This run uses the IHP SG13G2 PDK with a modified .lib file. The gates' delay, capacitance and power values were changed, so the results differ from those of the original IHP SG13G2. The other PDK files (.lef, .gds, wire RC) are unchanged.

File: config.mk
export PLATFORM = ihp-sg13g2
export DESIGN_NAME = fibo_host
export DESIGN_NICKNAME = d
export VERILOG_FILES = /design/src/rtl/fibo_host.sv
export SDC_FILE = /design/constraint.sdc
export NUM_CORES = 1
export LEC_CHECK = 0
export BUFFER_PORTS_ARGS = -buffer_cell sg13g2_buf_2
export CAP_MARGIN = 20
export CORE_UTILIZATION = 28
export DETAILED_ROUTE_END_ITERATION = 8
export LIB_FILES = /design/modified/sg13g2_stdcell_typ_1p20V_25C.lib
export SLEW_MARGIN = 15
export SYNTH_ARGS = -nofsm -noshare
export SYNTH_HDL_FRONTEND = slang
export SYNTH_SLANG_ARGS = --single-unit
File: constraint.sdc
create_clock -name clk -period 1.2 [get_ports clk]
set_clock_uncertainty 0.2 [all_clocks]
set_input_delay 0.06 -clock clk [delete_from_list [all_inputs] [get_ports clk]]
set_output_delay 0.06 -clock clk [all_outputs]
set_load 0.02 [all_outputs]
File: src/rtl/fibo_host.sv
// fibo_host - initiator side of the Fibonacci calculator's start/count/done/data
// interface. It takes one term index per valid/ready request, launches one
// calculator run, waits for the calculator's done, then returns the result on
// a valid/ready response channel.
// Indices below MIN_COUNT are rejected locally. A run that does not finish
// within TIMEOUT_CYCLES WAIT cycles is reported as an error.
//
// Ports:
//   clk, rst_n                      clock (rising edge), asynchronous active-low reset
//   req_valid/req_ready/req_count   request channel (4-bit term index)
//   calc_start/calc_count           one-cycle start pulse and the index, held until the response is taken
//   calc_done/calc_data             calculator completion (level or pulse) and its result
//   rsp_valid/rsp_ready             response channel handshake
//   rsp_data/rsp_count/rsp_err      result (0 on error), its index, and the error flag
//   busy                            high whenever the host is not idle
module fibo_host #(
  parameter int MIN_COUNT      = 2,
  parameter int TIMEOUT_CYCLES = 255,
  parameter int TW             = 8
) (
  input  logic       clk,
  input  logic       rst_n,
  input  logic       req_valid,
  output logic       req_ready,
  input  logic [3:0] req_count,
  output logic       calc_start,
  output logic [3:0] calc_count,
  input  logic       calc_done,
  input  logic [3:0] calc_data,
  output logic       rsp_valid,
  input  logic       rsp_ready,
  output logic [3:0] rsp_data,
  output logic [3:0] rsp_count,
  output logic       rsp_err,
  output logic       busy
);

  typedef enum logic [1:0] {S_IDLE, S_LAUNCH, S_WAIT, S_RESP} state_t;

  localparam logic [3:0]    MIN_C   = 4'(MIN_COUNT);
  localparam logic [TW-1:0] TO_LAST = TW'(TIMEOUT_CYCLES - 1);

  state_t        state;
  logic          done_q;
  logic [TW-1:0] timer;
  logic          done_rise;

  // Edge detect: a done level left over from an earlier run cannot complete
  // the current one.
  assign done_rise = calc_done & ~done_q;
  assign req_ready = (state == S_IDLE);

  always_ff @(posedge clk or negedge rst_n) begin
    if (!rst_n) begin
      state      <= S_IDLE;
      done_q     <= 1'b0;
      timer      <= '0;
      calc_start <= 1'b0;
      calc_count <= '0;
      rsp_valid  <= 1'b0;
      rsp_data   <= '0;
      rsp_count  <= '0;
      rsp_err    <= 1'b0;
      busy       <= 1'b0;
    end else begin
      done_q     <= calc_done;
      calc_start <= 1'b0;
      case (state)
        S_IDLE: begin
          if (req_valid) begin
            calc_count <= req_count;
            rsp_count  <= req_count;
            busy       <= 1'b1;
            if (req_count < MIN_C) begin
              // Rejected locally; the calculator never sees this index.
              rsp_data  <= '0;
              rsp_err   <= 1'b1;
              rsp_valid <= 1'b1;
              state     <= S_RESP;
            end else begin
              calc_start <= 1'b1;
              state      <= S_LAUNCH;
            end
          end
        end
        S_LAUNCH: begin
          timer <= '0;
          state <= S_WAIT;
        end
        S_WAIT: begin
          // Saturating so the count can never wrap back below the limit.
          if (timer != '1) timer <= timer + 1'b1;
          // Done is tested first so a result arriving on the last cycle wins.
          if (done_rise) begin
            rsp_data  <= calc_data;
            rsp_err   <= 1'b0;
            rsp_valid <= 1'b1;
            state     <= S_RESP;
          end else if (timer == TO_LAST) begin
            rsp_data  <= '0;
            rsp_err   <= 1'b1;
            rsp_valid <= 1'b1;
            state     <= S_RESP;
          end
        end
        S_RESP: begin
          if (rsp_ready) begin
            rsp_valid <= 1'b0;
            busy      <= 1'b0;
            state     <= S_IDLE;
          end
        end
        default: state <= S_IDLE;
      endcase
    end
  end

endmodule

File: ihp-sg13g2_excerpts/config.mk
# From ihp-sg13g2/config.mk (excerpt)
# The design's config.mk overrides what is set with ?=.
export DONT_USE_CELLS += \
sg13g2_lgcp_1 \
sg13g2_sighold \
sg13g2_slgcp_1 \
sg13g2_dfrbp_2
export CORE_MARGIN ?= 17.5
export PLACE_DENSITY ?= 0.65
export MIN_ROUTING_LAYER    ?= Metal2
export MAX_ROUTING_LAYER    ?= Metal5
File: ihp-sg13g2_excerpts/tech.lef
# From ihp-sg13g2/lef/sg13g2_tech.lef (excerpt)
LAYER Metal1
  TYPE ROUTING ;
  DIRECTION HORIZONTAL ;
  PITCH 0.42 ;
  WIDTH 0.16 ;
END Metal1
LAYER Metal2
  TYPE ROUTING ;
  DIRECTION VERTICAL ;
  PITCH 0.48 ;
  WIDTH 0.20 ;
END Metal2
LAYER Metal3
  TYPE ROUTING ;
  DIRECTION HORIZONTAL ;
  PITCH 0.42 ;
  WIDTH 0.20 ;
END Metal3
LAYER Metal4
  TYPE ROUTING ;
  DIRECTION VERTICAL ;
  PITCH 0.48 ;
  WIDTH 0.20 ;
END Metal4
LAYER Metal5
  TYPE ROUTING ;
  DIRECTION HORIZONTAL ;
  PITCH 0.42 ;
  WIDTH 0.20 ;
END Metal5
# From ihp-sg13g2/lef/sg13g2_stdcell.lef (excerpt)
SITE CoreSite
  CLASS CORE ;
  SIZE 0.48 BY 3.78 ;
END CoreSite
File: ihp-sg13g2_excerpts/setRC.tcl
# From ihp-sg13g2/setRC.tcl (excerpt)
# kohm/um and pF/um, for estimates until the routed wires are extracted.
set_layer_rc -layer Metal2 -resistance 2.53519E-03 -capacitance 1.69121E-04
set_layer_rc -layer Metal3 -resistance 1.54329E-03 -capacitance 1.82832E-04
set_layer_rc -layer Metal4 -resistance 6.31424E-04 -capacitance 1.66454E-04
set_layer_rc -layer Metal5 -resistance 6.84051E-04 -capacitance 8.57431E-05
set_wire_rc -signal -resistance 2.07259E-03 -capacitance 1.73072E-04
set_wire_rc -clock -resistance 2.48603E-03 -capacitance 1.44812E-04
File: ihp-sg13g2_excerpts/modified/cells.lib
/* Modified .lib (not the original IHP SG13G2 values) */
/* Excerpt of the modified library that the flow read. Cells: for some kinds of gate, the type with
   the most instances after synthesis of run 1. Some cells of the worst setup path after synthesis
   of run 1 are included. Delay tables are given for some arcs of that path, cut to the rows and
   columns near its slews and loads. Of an arc's conditions, only those that set its delay on the
   path are kept. Further tables are examples, with their first few index points only. Other cells,
   attributes and tables are omitted. */
/* /design/modified/sg13g2_stdcell_typ_1p20V_25C.lib (modified) */
library (sg13g2_stdcell_typ_1p20V_25C) {
  delay_model : table_lookup;
  capacitive_load_unit (1,pf);
  leakage_power_unit : "1pW";
  time_unit : "1ns";
  voltage_unit : "1V";
  input_threshold_pct_fall : 50;
  input_threshold_pct_rise : 50;
  nom_voltage : 1.2;
  output_threshold_pct_fall : 50;
  output_threshold_pct_rise : 50;
  slew_lower_threshold_pct_fall : 20;
  slew_lower_threshold_pct_rise : 20;
  slew_upper_threshold_pct_fall : 80;
  slew_upper_threshold_pct_rise : 80;
  power_lut_template (POWER_7x7ds1) {
    variable_1 : input_transition_time;
    variable_2 : total_output_net_capacitance;
  }
  lu_table_template (TIMING_DELAY_7x7ds1) {
    variable_1 : input_net_transition;
    variable_2 : total_output_net_capacitance;
  }
  power_lut_template (passive_POWER_7x1ds1) {
    variable_1 : input_transition_time;
  }
  cell (sg13g2_a221oi_1) {
    area : 14.5152;
    cell_leakage_power : 197.32;
    pin (Y) {
      direction : "output";
      function : "!((A1*A2)+(B1*B2)+C1)";
      max_capacitance : 0.3;
      timing () {
        related_pin : "A1";
        timing_sense : negative_unate;
        timing_type : combinational;
        when : "(A2 * B1 * !B2 * !C1)";
        cell_rise (TIMING_DELAY_7x7ds1) {
          index_1 ("0.0966, 0.174");
          index_2 ("0.001, 0.0234");
          values ( \
            "0.104055, 0.260106", \
            "0.119204, 0.27778" \
          );
        }
      }
      internal_power () {
        related_pin : "C1";
        rise_power (POWER_7x7ds1) {
          index_1 ("0.0186, 0.0966");
          index_2 ("0.001, 0.0234");
          values ( \
            "0.00269379, 0.00291965", \
            "0.00259022, 0.0027469" \
          );
        }
      }
    }
    pin (A1) {
      direction : "input";
      capacitance : 0.00388618;
    }
    pin (A2) {
      direction : "input";
      capacitance : 0.00393324;
    }
    pin (B1) {
      direction : "input";
      capacitance : 0.00383113;
    }
    pin (B2) {
      direction : "input";
      capacitance : 0.00395697;
    }
    pin (C1) {
      direction : "input";
      capacitance : 0.00374123;
    }
  }
  cell (sg13g2_and4_1) {
    area : 14.5152;
    cell_leakage_power : 180.772;
    pin (X) {
      direction : "output";
      function : "(A*B*C*D)";
      max_capacitance : 0.3;
      timing () {
        related_pin : "C";
        timing_sense : positive_unate;
        timing_type : combinational;
        cell_rise (TIMING_DELAY_7x7ds1) {
          index_1 ("0.0186, 0.0966");
          index_2 ("0.001, 0.0234");
          values ( \
            "0.0854765, 0.137902", \
            "0.103311, 0.155918" \
          );
        }
      }
    }
    pin (A) {
      direction : "input";
      capacitance : 0.00289112;
    }
    pin (B) {
      direction : "input";
      capacitance : 0.00304486;
    }
    pin (C) {
      direction : "input";
      capacitance : 0.00303925;
    }
    pin (D) {
      direction : "input";
      capacitance : 0.00304896;
    }
  }
  cell (sg13g2_buf_1) {
    area : 7.2576;
    cell_leakage_power : 129.071;
    pin (X) {
      direction : "output";
      function : "A";
      max_capacitance : 0.3;
      timing () {
        related_pin : "A";
        timing_sense : positive_unate;
        timing_type : combinational;
        cell_rise (TIMING_DELAY_7x7ds1) {
          index_1 ("0.0186, 0.0966");
          index_2 ("0.001, 0.0234");
          values ( \
            "0.0318086, 0.0738016", \
            "0.0531036, 0.0955059" \
          );
        }
      }
    }
    pin (A) {
      direction : "input";
      capacitance : 0.00264817;
    }
  }
  cell (sg13g2_dfrbpq_1) {
    area : 48.9888;
    cell_leakage_power : 847.457;
    pin (Q) {
      direction : "output";
      function : "IQ";
      max_capacitance : 0.3;
      timing () {
        related_pin : "CLK";
        timing_sense : non_unate;
        timing_type : rising_edge;
        cell_rise (TIMING_DELAY_7x7ds1) {
          index_1 ("0.0186, 0.0966");
          index_2 ("0.001, 0.0234, 0.039");
          values ( \
            "0.0937872, 0.132934, 0.158923", \
            "0.11633, 0.155821, 0.18188" \
          );
        }
      }
    }
    pin (CLK) {
      direction : "input";
      capacitance : 0.00335131;
      internal_power () {
        rise_power (passive_POWER_7x1ds1) {
          index_1 ("0.0186, 0.0966");
          values ( \
            "0.0111573, 0.0107671" \
          );
        }
      }
    }
    pin (D) {
      direction : "input";
      capacitance : 0.00171774;
    }
    pin (RESET_B) {
      direction : "input";
      capacitance : 0.00615486;
    }
    ff (IQ,IQN) {
      clear : "RESET_B'";
      clocked_on : "CLK";
      next_state : "D";
    }
  }
  cell (sg13g2_inv_1) {
    area : 5.4432;
    cell_leakage_power : 71.8236;
    pin (Y) {
      direction : "output";
      function : "!(A)";
      max_capacitance : 0.3;
      timing () {
        related_pin : "A";
        timing_sense : negative_unate;
        timing_type : combinational;
        cell_rise (TIMING_DELAY_7x7ds1) {
          index_1 ("0.0186, 0.0966");
          index_2 ("0.001, 0.0234, 0.039");
          values ( \
            "0.0183026, 0.0755582, 0.114042", \
            "0.0354517, 0.113367, 0.153384" \
          );
        }
      }
    }
    pin (A) {
      direction : "input";
      capacitance : 0.00309685;
    }
  }
  cell (sg13g2_mux2_1) {
    area : 18.144;
    cell_leakage_power : 406.459;
    pin (X) {
      direction : "output";
      function : "(!S*A0)+(S*A1)";
      max_capacitance : 0.3;
      timing () {
        related_pin : "A0";
        timing_sense : positive_unate;
        timing_type : combinational;
        cell_rise (TIMING_DELAY_7x7ds1) {
          index_1 ("0.0186, 0.0966, 0.174");
          index_2 ("0.001, 0.0234");
          values ( \
            "0.0536561, 0.101618", \
            "0.0777754, 0.125964", \
            "0.0941884, 0.142983" \
          );
        }
      }
    }
    pin (A0) {
      direction : "input";
      capacitance : 0.00344788;
    }
    pin (A1) {
      direction : "input";
      capacitance : 0.00357692;
    }
    pin (S) {
      direction : "input";
      capacitance : 0.00626238;
    }
  }
  cell (sg13g2_nand2_1) {
    area : 7.2576;
    cell_leakage_power : 131.618;
    pin (Y) {
      direction : "output";
      function : "!(A*B)";
      max_capacitance : 0.3;
    }
    pin (A) {
      direction : "input";
      capacitance : 0.00409802;
    }
    pin (B) {
      direction : "input";
      capacitance : 0.00422893;
    }
  }
  cell (sg13g2_nand3b_1) {
    area : 12.7008;
    pin (Y) {
      direction : "output";
      function : "!(!A_N*B*C)";
      max_capacitance : 0.3;
      timing () {
        related_pin : "C";
        timing_sense : negative_unate;
        timing_type : combinational;
        cell_fall (TIMING_DELAY_7x7ds1) {
          index_1 ("0.0186, 0.0966");
          index_2 ("0.001, 0.0234");
          values ( \
            "0.0499948, 0.162938", \
            "0.070734, 0.188369" \
          );
        }
      }
    }
    pin (A_N) {
      direction : "input";
      capacitance : 0.00315604;
    }
    pin (B) {
      direction : "input";
      capacitance : 0.00422179;
    }
    pin (C) {
      direction : "input";
      capacitance : 0.00424557;
    }
  }
  cell (sg13g2_nor2_1) {
    area : 7.2576;
    cell_leakage_power : 86.2404;
    pin (Y) {
      direction : "output";
      function : "!(A+B)";
      max_capacitance : 0.3;
      timing () {
        related_pin : "A";
        timing_sense : negative_unate;
        timing_type : combinational;
        cell_rise (TIMING_DELAY_7x7ds1) {
          index_1 ("0.0186, 0.0966, 0.174");
          index_2 ("0.001, 0.0234");
          values ( \
            "0.0289441, 0.119313", \
            "0.0452713, 0.140788", \
            "0.0541429, 0.159525" \
          );
        }
      }
      internal_power () {
        related_pin : "B";
        rise_power (POWER_7x7ds1) {
          index_1 ("0.0186, 0.0966, 0.174");
          index_2 ("0.001, 0.0234");
          values ( \
            "0.00188939, 0.00224278", \
            "0.00181883, 0.00202853", \
            "0.00194916, 0.00200982" \
          );
        }
      }
    }
    pin (A) {
      direction : "input";
      capacitance : 0.00337515;
    }
    pin (B) {
      direction : "input";
      capacitance : 0.00324016;
    }
  }
  cell (sg13g2_o21ai_1) {
    area : 9.072;
    cell_leakage_power : 189.96;
    pin (Y) {
      direction : "output";
      function : "!((A1+A2)*B1)";
      max_capacitance : 0.3;
      timing () {
        related_pin : "A1";
        timing_sense : negative_unate;
        timing_type : combinational;
        cell_rise (TIMING_DELAY_7x7ds1) {
          index_1 ("0.0186, 0.0966, 0.174");
          index_2 ("0.001, 0.0234");
          values ( \
            "0.05481, 0.183374", \
            "0.0781856, 0.209946", \
            "0.0933849, 0.232687" \
          );
        }
      }
    }
    pin (A1) {
      direction : "input";
      capacitance : 0.00377614;
    }
    pin (A2) {
      direction : "input";
      capacitance : 0.00374147;
    }
    pin (B1) {
      direction : "input";
      capacitance : 0.00359479;
    }
  }
}
Results with the modified .lib:
Yosys cells after proc, flatten, opt, wreduce, memory -nomap -nowiden --
Cells that the tools add are included.
Cells by class: add/subtract/negate cells 1, order comparisons 1, equal/unequal tests 10, multiplexer cells 26, bitwise gates (word level) 2, reductions and logical operators 11
Operators by type and width (number):
- $mux W4 | 4
- $pmux W8 S2 | 1
- $mux W1 | 10
- $mux W2 | 5
- $add A8 B1 Y8 const B | 1
- $eq A8 B8 Y1 const B | 1
- $mux W8 | 1
- $ne A8 B8 Y1 const B | 1
- $pmux W2 S4 | 1
- $pmux W4 S2 | 1
- $ne A2 B2 Y1 const B | 3
- $reduce_and A3 Y1 | 2
- $reduce_bool A2 Y1 | 3
- $reduce_and A5 Y1 | 1
- $eq A2 B2 Y1 const B | 2
- $lt A4 B2 Y1 const B | 1
- $pmux W1 S2 | 2
- $reduce_and A2 Y1 | 2
- $reduce_and A4 Y1 | 1
- $ne A3 B3 Y1 const B | 1
- $pmux W1 S3 | 1
- $reduce_bool A3 Y1 | 1
- $eq A2 B1 Y1 const B | 1
- $logic_not A2 Y1 | 1
- 3 further kinds | 3
Word-level totals: flip-flop bits (word level) 23, word-level logic and storage cells 60

Longest topological paths before layout --
Gate-level depths: netlist of run 1.
depth in word-level cells 4, gate-level depth with buffers 5, mapped depth without buffers 4

Worst setup path before layout of run 1 --
OpenSTA, ideal clock, no wires.
kind register to register, start point register timer[6], end point register rsp_valid, library setup time 70 ps, data arrival time 699 ps, required time 930 ps, path slack 231 ps, cell stages (with the launch flop) 5, path buffers 0, period minus slack after synthesis 969 ps, cell sequence dfrbpq_1 and4_1 nand3b_1 a221oi_1 a21o_1
On the way: cells in the longest elaborated chain, start to end 3
RTL lines:
- start: declaration | RTL line 45 | logic [TW-1:0] timer;
- start signal: assignment | RTL line 92 | if (timer != '1) timer <= timer + 1'b1;
- $eq A8 B8 Y1 | RTL line 99 | end else if (timer == TO_LAST) begin
- $ne A3 B3 Y1 (no source line)
- $reduce_and A5 Y1 (no source line)
- end signal: assignment | RTL line 97 | rsp_valid <= 1'b1;
- end signal: assignment | RTL line 102 | rsp_valid <= 1'b1;
- end signal: assignment | RTL line 108 | rsp_valid <= 1'b0;
- end: declaration | RTL line 30 | output logic rsp_valid,
No other way between the ends. A chain may end at the register's enable or synchronous reset.

Worst setup path in the final report of run 1 --
start point input port req_count[2], end point register rsp_valid
On the way: cells in the longest elaborated chain, start to end 3
RTL lines:
- start: declaration | RTL line 25 | input logic [3:0] req_count,
- $lt A4 B2 Y1 | RTL line 74 | if (req_count < MIN_C) begin
- $ne A2 B1 Y1 (no source line)
- $reduce_and A5 Y1 (no source line)
- end signal: assignment | RTL line 78 | rsp_valid <= 1'b1;
- end signal: assignment | RTL line 97
- end signal: assignment | RTL line 102
No other way between the ends.

Cells and area after synthesis of run 1, for the excerpt's cell types --
Cells by type:
- dfrbpq_1 | number 23, area 1126.7 um^2
- nor2_1 | number 14, area 101.6 um^2
- nand2_1 | number 10, area 72.6 um^2
- inv_1 | number 10, area 54.4 um^2
- o21ai_1 | number 9, area 81.6 um^2
- buf_1 | number 8, area 58.1 um^2
- a221oi_1 | number 7, area 101.6 um^2
- mux2_1 | number 4, area 72.6 um^2
- and4_1 | number 3, area 43.5 um^2
- nand3b_1 | number 1, area 12.7 um^2
- other types (11) | number 30, area 293.9 um^2
- all cells | number 119, area 2019.4 um^2

Cell delays on the worst setup path before layout of run 1 --
OpenSTA, ideal clock, no wires.
Launch: kind register to register, clock arrival at the launching flip-flop 0.0000 ns
Arcs:
- dfrbpq_1 | timing arc CLK -> Q, transitions rise -> rise, input slew 0.0000 ns, fanout 5, load capacitance 0.0179 pF, arc delay 0.1179 ns, output arrival 0.1179 ns
- and4_1 | timing arc C -> X, transitions rise -> rise, input slew 0.0492 ns, fanout 3, load capacitance 0.0122 pF, arc delay 0.1187 ns, output arrival 0.2365 ns
- nand3b_1 | timing arc C -> Y, transitions rise -> fall, input slew 0.0466 ns, fanout 4, load capacitance 0.0152 pF, arc delay 0.1299 ns, output arrival 0.3664 ns
- a221oi_1 | timing arc A1 -> Y, transitions fall -> rise, input slew 0.1245 ns, fanout 5, load capacitance 0.0193 pF, arc delay 0.2380 ns, output arrival 0.6044 ns
- a21o_1 | timing arc B1 -> X, transitions rise -> rise, input slew 0.2361 ns, fanout 1, load capacitance 0.0017 pF, arc delay 0.0942 ns, output arrival 0.6986 ns
End of the path: data arrival time 0.6986 ns, required time 0.9299 ns, path slack 0.2312 ns

Results with the modified .lib:
==> impl_metrics.ini, run 1 <==
[status]
status = finished with violations
violations = negative hold slack

[power_and_ir_drop]
ir_drop_uv = 4720
powerDensity_mw_per_mm2 = 1080
p_leak_nw = 339

[layout]
area_delta_synth_final_pct = 28.6
n_antenna_cell = 0
multi_input_area_um2 = 773
drive_gt1_share_pct = 20.7
nets = 183
fill_cells = 450
finalInstanceArea_mm2 = 0.00260
seq_area_mm2 = 0.00113

[timing]
maxSlewHeadroom_pct = 87.3
hold_ws_ns = -0.00421
setup_viol = 0
fmax_ghz = 0.993
hold_violations = 2
rsz0062_at_grt = false
finalCritPeriodShare_pct = 83.9
fin_tns_setup_ns = 0
fin_crit_ns = 1.01
drv_fanout = 0
finalMaxSlewViolations = 0
worst_slew_pin_slew_ns = 0.319

[global_routing]
grt_max_degree = 9
antenna_found_initial = 0
overflow = 0
grt_pass1_wl_um = 6420
first_global_vias = 1060
grt_usage_pct = 4.01

[critical_path]
startpoint_type = input port
critical_path.max_stage_delay_ns = 0.23
worstPathCellList = dlygate4sd3_1, buf_2, nor3_1, nand2_1, a221oi_1, buf_1, a21o_1
path_class = input port to register
cp_data_arrival_time_ns = 0.86
crit_required_ns = 1.05
worst-path-max-fanout = 5
worstSetupEndpointType = register
crit_path_top_delay_cell = dlygate4sd3_1

[floorplanning]
row_count = 22
die_x_um = 120
coreArea_mm2 = 0.00703
die_y_um = 120
ioPinCount = 30
start_util_pct = 28.7
taps = 0
die_area_mm2 = 0.0144

[clock_tree]
cts.clk_slew.worst_paths_ns = 0.03
cts_buffers = 5
cts_htree_levels = 2
clock_path_buffers = 2
root_buffer = buf_4
cts_tree = done
clkSinkCount = 23
clk_latency_ns = 0.12

[synth]
synthFlopType = dfrbpq_1
seq_area_frac_synth_pct = 55.8
netlist_area_mm2 = 0.00202
ys_warn_count = 1
synth_top_area_cell = dfrbpq_1
synthCells = 119
ys_types = 21
ys_ff_latch = 23
synth_top_area_share_pct = 55.8
synth_area_leaders = dfrbpq_1 (56%), a221oi_1 (5.0%), nor2_1 (5.0%), o21ai_1 (4.0%), mux2_1 (3.6%)
postSynthAreaPerCell_um2 = 17.0
syn-num-nets = 132

[place]
hpwl_um = 2880
port_buffers = 29
placed_area_mm2 = 0.00229
place_congestion = 0.436

[drt]
drcViolationCount = 0
drtIter0Drc = 94
viasPerCell = 5.86
routedWlPerCell_um = 23.4
dr.pass1.iters = 4
routed_wl_um = 3950
postRouteAntennaNets = 0
num_vias = 990

[flow_run]
drv_cap = 0

[worst_hold_path]
hp-class = register to register
-- state kept, by name (all words and copies together), names as in the netlist --
| name | cells |
|---|---|
| timer | 8 |
| rsp_count | 4 |
| rsp_data | 4 |
| state | 2 |
| busy | 1 |
| calc_start | 1 |
| done_q | 1 |
| rsp_err | 1 |
| rsp_valid | 1 |
-- final timing paths --
check	startpoint	end	slack (ns)	depth (start not counted)
worst max register to register	timer[6]	rsp_valid	0.22	5
max in group asynchronous	rst_n	timer[2]	0.49	3
worst max-delay path	req_count[2]	rsp_valid	0.19	7
min in group asynchronous	rst_n	rsp_count[1]	0.11	2
worst min-delay path	rsp_data[0]	rsp_data[0]	-0.004	2
worst min register to register	rsp_data[0]	rsp_data[0]	-0.004	2
-- cells in the final DEF, fill, tap and decap left out --
cell type and count:
nand4_1 1, inv_2 1, and4_1 3, nand2_1 10, dfrbpq_1 23, nand3_1 3
a22oi_1 2, a221oi_1 7, buf_4 5, mux2_1 4, nand3b_1 1, buf_1 9
and2_1 2, nor2b_1 2, nor2_1 14, nor3_1 5, and3_1 1, a21oi_1 6
buf_2 29, nand2b_1 3, o21ai_1 9, dlygate4sd3_1 14, inv_1 11, a21o_1 4
-- kinds of logic (layout without fill, tap and decap cells) --
logic type / after synthesis / in the layout / synth area share [%]
AO/OA/AOI/OAI: 28 / 28 / 15.4
buffers and inverters: 19 / 69 / 5.93
flip-flops: 23 / 23 / 55.8
multiplexers: 4 / 4 / 3.59
AND/OR/NAND/NOR: 45 / 45 / 19.3
-- per-layer routing --
metal,share of wire (%),global-route usage (%),routed length [um]
Metal5,0,0,0
Metal4,0.83,0,33
Metal3,49,6.69,1930
Metal2,50,9.72,1990
-- Yosys cell counts, types with 2 or more instances --
cell type   n
nor2_1     14
dfrbpq_1   23
inv_1      10
and4_1      3
nand2_1    10
nor2b_1     2
mux2_1      4
a21o_1      4
a22oi_1     2
nand2b_1    3
a221oi_1    7
and2_1      2
nor3_1      5
a21oi_1     6
nand3_1     3
o21ai_1     9
buf_1       8
-- cell type report --
| type | count | area share [%] |
|---|---|---|
| Sequential cell | 23 | 43.4 |
| Multi-Input combinational cell | 77 | 29.8 |
| Timing Repair Buffer | 52 | 21.5 |
| Clock inverter | 1 | 0.210 |
| Clock buffer | 5 | 2.80 |
| Inverter | 11 | 2.38 |
-- through the flow --
| step | std cells | utilization, % | total power, mW | setup WS [ns] | hold WS [ns] |
|---|---|---|---|---|---|
| 4_1_cts | 169 | 37.0 | 2.81 | 0.189 | 0.000379 |
| 5_1_grt | 169 | 37.0 | 2.97 | 0.140 | 0.00896 |
| 3_5_place_dp | 149 | 32.6 | 2.46 | 0.219 | -0.0756 |
| 3_3_place_gp | 149 | 32.6 | 2.45 | 0.248 | -0.0767 |
| 6_report | 169 | 37.0 | 2.81 | 0.193 | -0.00421 |
| 2_1_floorplan | 119 | - | 2.14 | 0.231 | -0.121 |
-- where the power goes --
group | internal, mW | switching (mW)
combinational | 0.323 | 0.586
clock | 0.128 | 0.182
sequential | 1.43 | 0.155
total | 1.88 | 0.923
-- worst max-delay path: cells and delay by family --
kind            cells  cell delay [ns]
compound gates      2             0.17
buf+inv             3             0.38
simple gates        2             0.25
-- repair_timing --
item                                   CTS  global route
hold buffers                            14             0
endpoints found under the hold margin   22             0
setup buffers                            0             0
gates resized for setup                  0             0
(Power assumes the default switching activity.)
==> inputs of run 2 (changes only) <==
==> constraint.sdc (replaced) <==
create_clock -name clk -period 1 [get_ports clk]
set_clock_uncertainty 0.2 [all_clocks]
set_input_delay 0.05 -clock clk [delete_from_list [all_inputs] [get_ports clk]]
set_output_delay 0.05 -clock clk [all_outputs]
set_load 0.02 [all_outputs]
Results with the modified .lib:
==> run 2 against run 1 <==
Effect of this change:
- the run still ends with negative hold slack unresolved
- core utilization grew 0.44 points
- hold slack better by 0.0015 ns
- power grew 20%
- sequential power is 19% higher
- die area stayed put
- clock power grew 23%
- sequential share of layout area is 0.51 points lower
- global-route usage is 0.27 points higher
- largest cell class unchanged
==> impl_metrics.ini, run 2 (synthesized netlist as in run 1, its figures left out) <==
[critical_path]
crit_required_ns = 0.85
startpoint_type = input port
cp_data_arrival_time_ns = 0.78
worstSetupEndpointType = register
path_class = input port to register
worst-path-max-fanout = 5
r2r_cells = 5

[drt]
drtIter0Drc = 89
routed_wl_um = 4170
num_vias = 972
routedWlPerCell_um = 24.1
dr.pass1.iters = 4
drcViolationCount = 0
postRouteAntennaNets = 0
viasPerCell = 5.62

[power_and_ir_drop]
powerDensity_mw_per_mm2 = 1280
power_mw = 3.37
p_leak_nw = 338
ir_drop_uv = 6320

[timing]
fin_ws_ns = 0.0736
hold_violations = 1
drv_fanout = 0
maxSlewHeadroom_pct = 93.1
setup_viol = 0
fin_crit_ns = 0.926
hold_ws_ns = -0.00268
rsz0062_at_grt = false
finalCritPeriodShare_pct = 92.6
fmax_ghz = 1.08
fin_tns_setup_ns = 0
worst_slew_pin_slew_ns = 0.172
finalMaxSlewViolations = 0

[layout]
top_register = timer
fin_util_pct = 37.4
n_antenna_cell = 0
instances_no_fill = 173
finalInstanceArea_mm2 = 0.00263
top_regs = timer: 8 flops, rsp_count: 4 flops, rsp_data: 4 flops
largest_reg_flops = 8
area_delta_synth_final_pct = 30.1
final_cell_mix = buf_2 (30), dfrbpq_1 (23), nor2_1 (14), dlygate4sd3_1 (14), buf_1 (12)
fill_cells = 449
mostFrequentLayoutCell = buf_2
nets = 187
drive_gt1_share_pct = 20.8

[floorplanning]
taps = 0
start_util_pct = 28.7
coreArea_mm2 = 0.00703
row_count = 22
die_area_mm2 = 0.0144
ioPinCount = 30
die_x_um = 120
die_y_um = 120

[place]
port_buffers = 29
hpwl_um = 2890
placed_area_mm2 = 0.00231
place_congestion = 0.436
dp_cells = 152
dp_slack_ns = 0.0894

[clock_tree]
cts.clk_slew.worst_paths_ns = 0.03
clk_latency_ns = 0.12
cts_tree = done
clkSinkCount = 23
root_buffer = buf_4
cts_resized = 0
cts_buffers = 5
clock_path_buffers = 2
cts_htree_levels = 2

[flow_run]
drv_cap = 0

[global_routing]
grt_pass1_wl_um = 6790
grt_usage_pct = 4.29
antenna_found_initial = 0
overflow = 0
grt_max_degree = 9
first_global_vias = 1059

[status]
violations = negative hold slack
status = finished with violations

[worst_hold_path]
hp-class = register to register
whs_path_depth = 2
run 2: changes by cell type in the layout (fill, tap and decap cells not counted):
cell   before  now
buf_1       9   12
buf_2      29   30
run 2: cell type report:
cell class              instances  area [um2]  share of cell area, %
flip-flops and latches         23        1130                   42.9
multi-input cells              77         773                   29.4
repair buffers                 56         588                   22.4
clock buffers                   5        72.6                   2.76
inverters                      11        61.7                   2.35
clock inverters                 1        5.44                  0.207
run 2: critical path, cell delays in order:
cell           delay (ns)
dlygate4sd3_1        0.24
buf_2                0.05
nor3_1               0.09
nand2_1              0.08
a221oi_1             0.10
buf_1                0.10
a21o_1               0.06
run 2: repair_timing:
action	4_1_cts	5_1_grt
hold buffers	14	0
setup buffers	0	1
endpoints found under the setup margin	0	4
hold endpoints to repair	24	0
run 2: metal layers:
layer / share of wire [%] / vias to the layer above / wire, um / global-route usage [%]
Metal5: 0 / - / 0 / 0
Metal4: 1.4 / 0 / 57 / 0
Metal3: 46 / 8 / 1900 / 6.64
Metal2: 53 / 424 / 2210 / 11.0
Metal1: - / 540 / - / -
run 2: power breakdown:
group | switching [mW] | total (mW) | internal, mW
Clock | 0.226 | 0.380 | 0.154
Combinational | 0.714 | 1.09 | 0.378
Sequential | 0.181 | 1.90 | 1.72
run 2: final timing paths:
path / startpoint / to / slack, ns
max in group asynchronous: rst_n / state[0] / 0.29
worst max-delay path: req_count[3] / rsp_valid / 0.07
worst min register to register: rsp_data[1] / rsp_data[1] / -0.003
worst min-delay path: rsp_data[1] / rsp_data[1] / -0.003
worst max register to register: timer[6] / rsp_err / 0.08
min in group asynchronous: rst_n / rsp_count[0] / 0.11
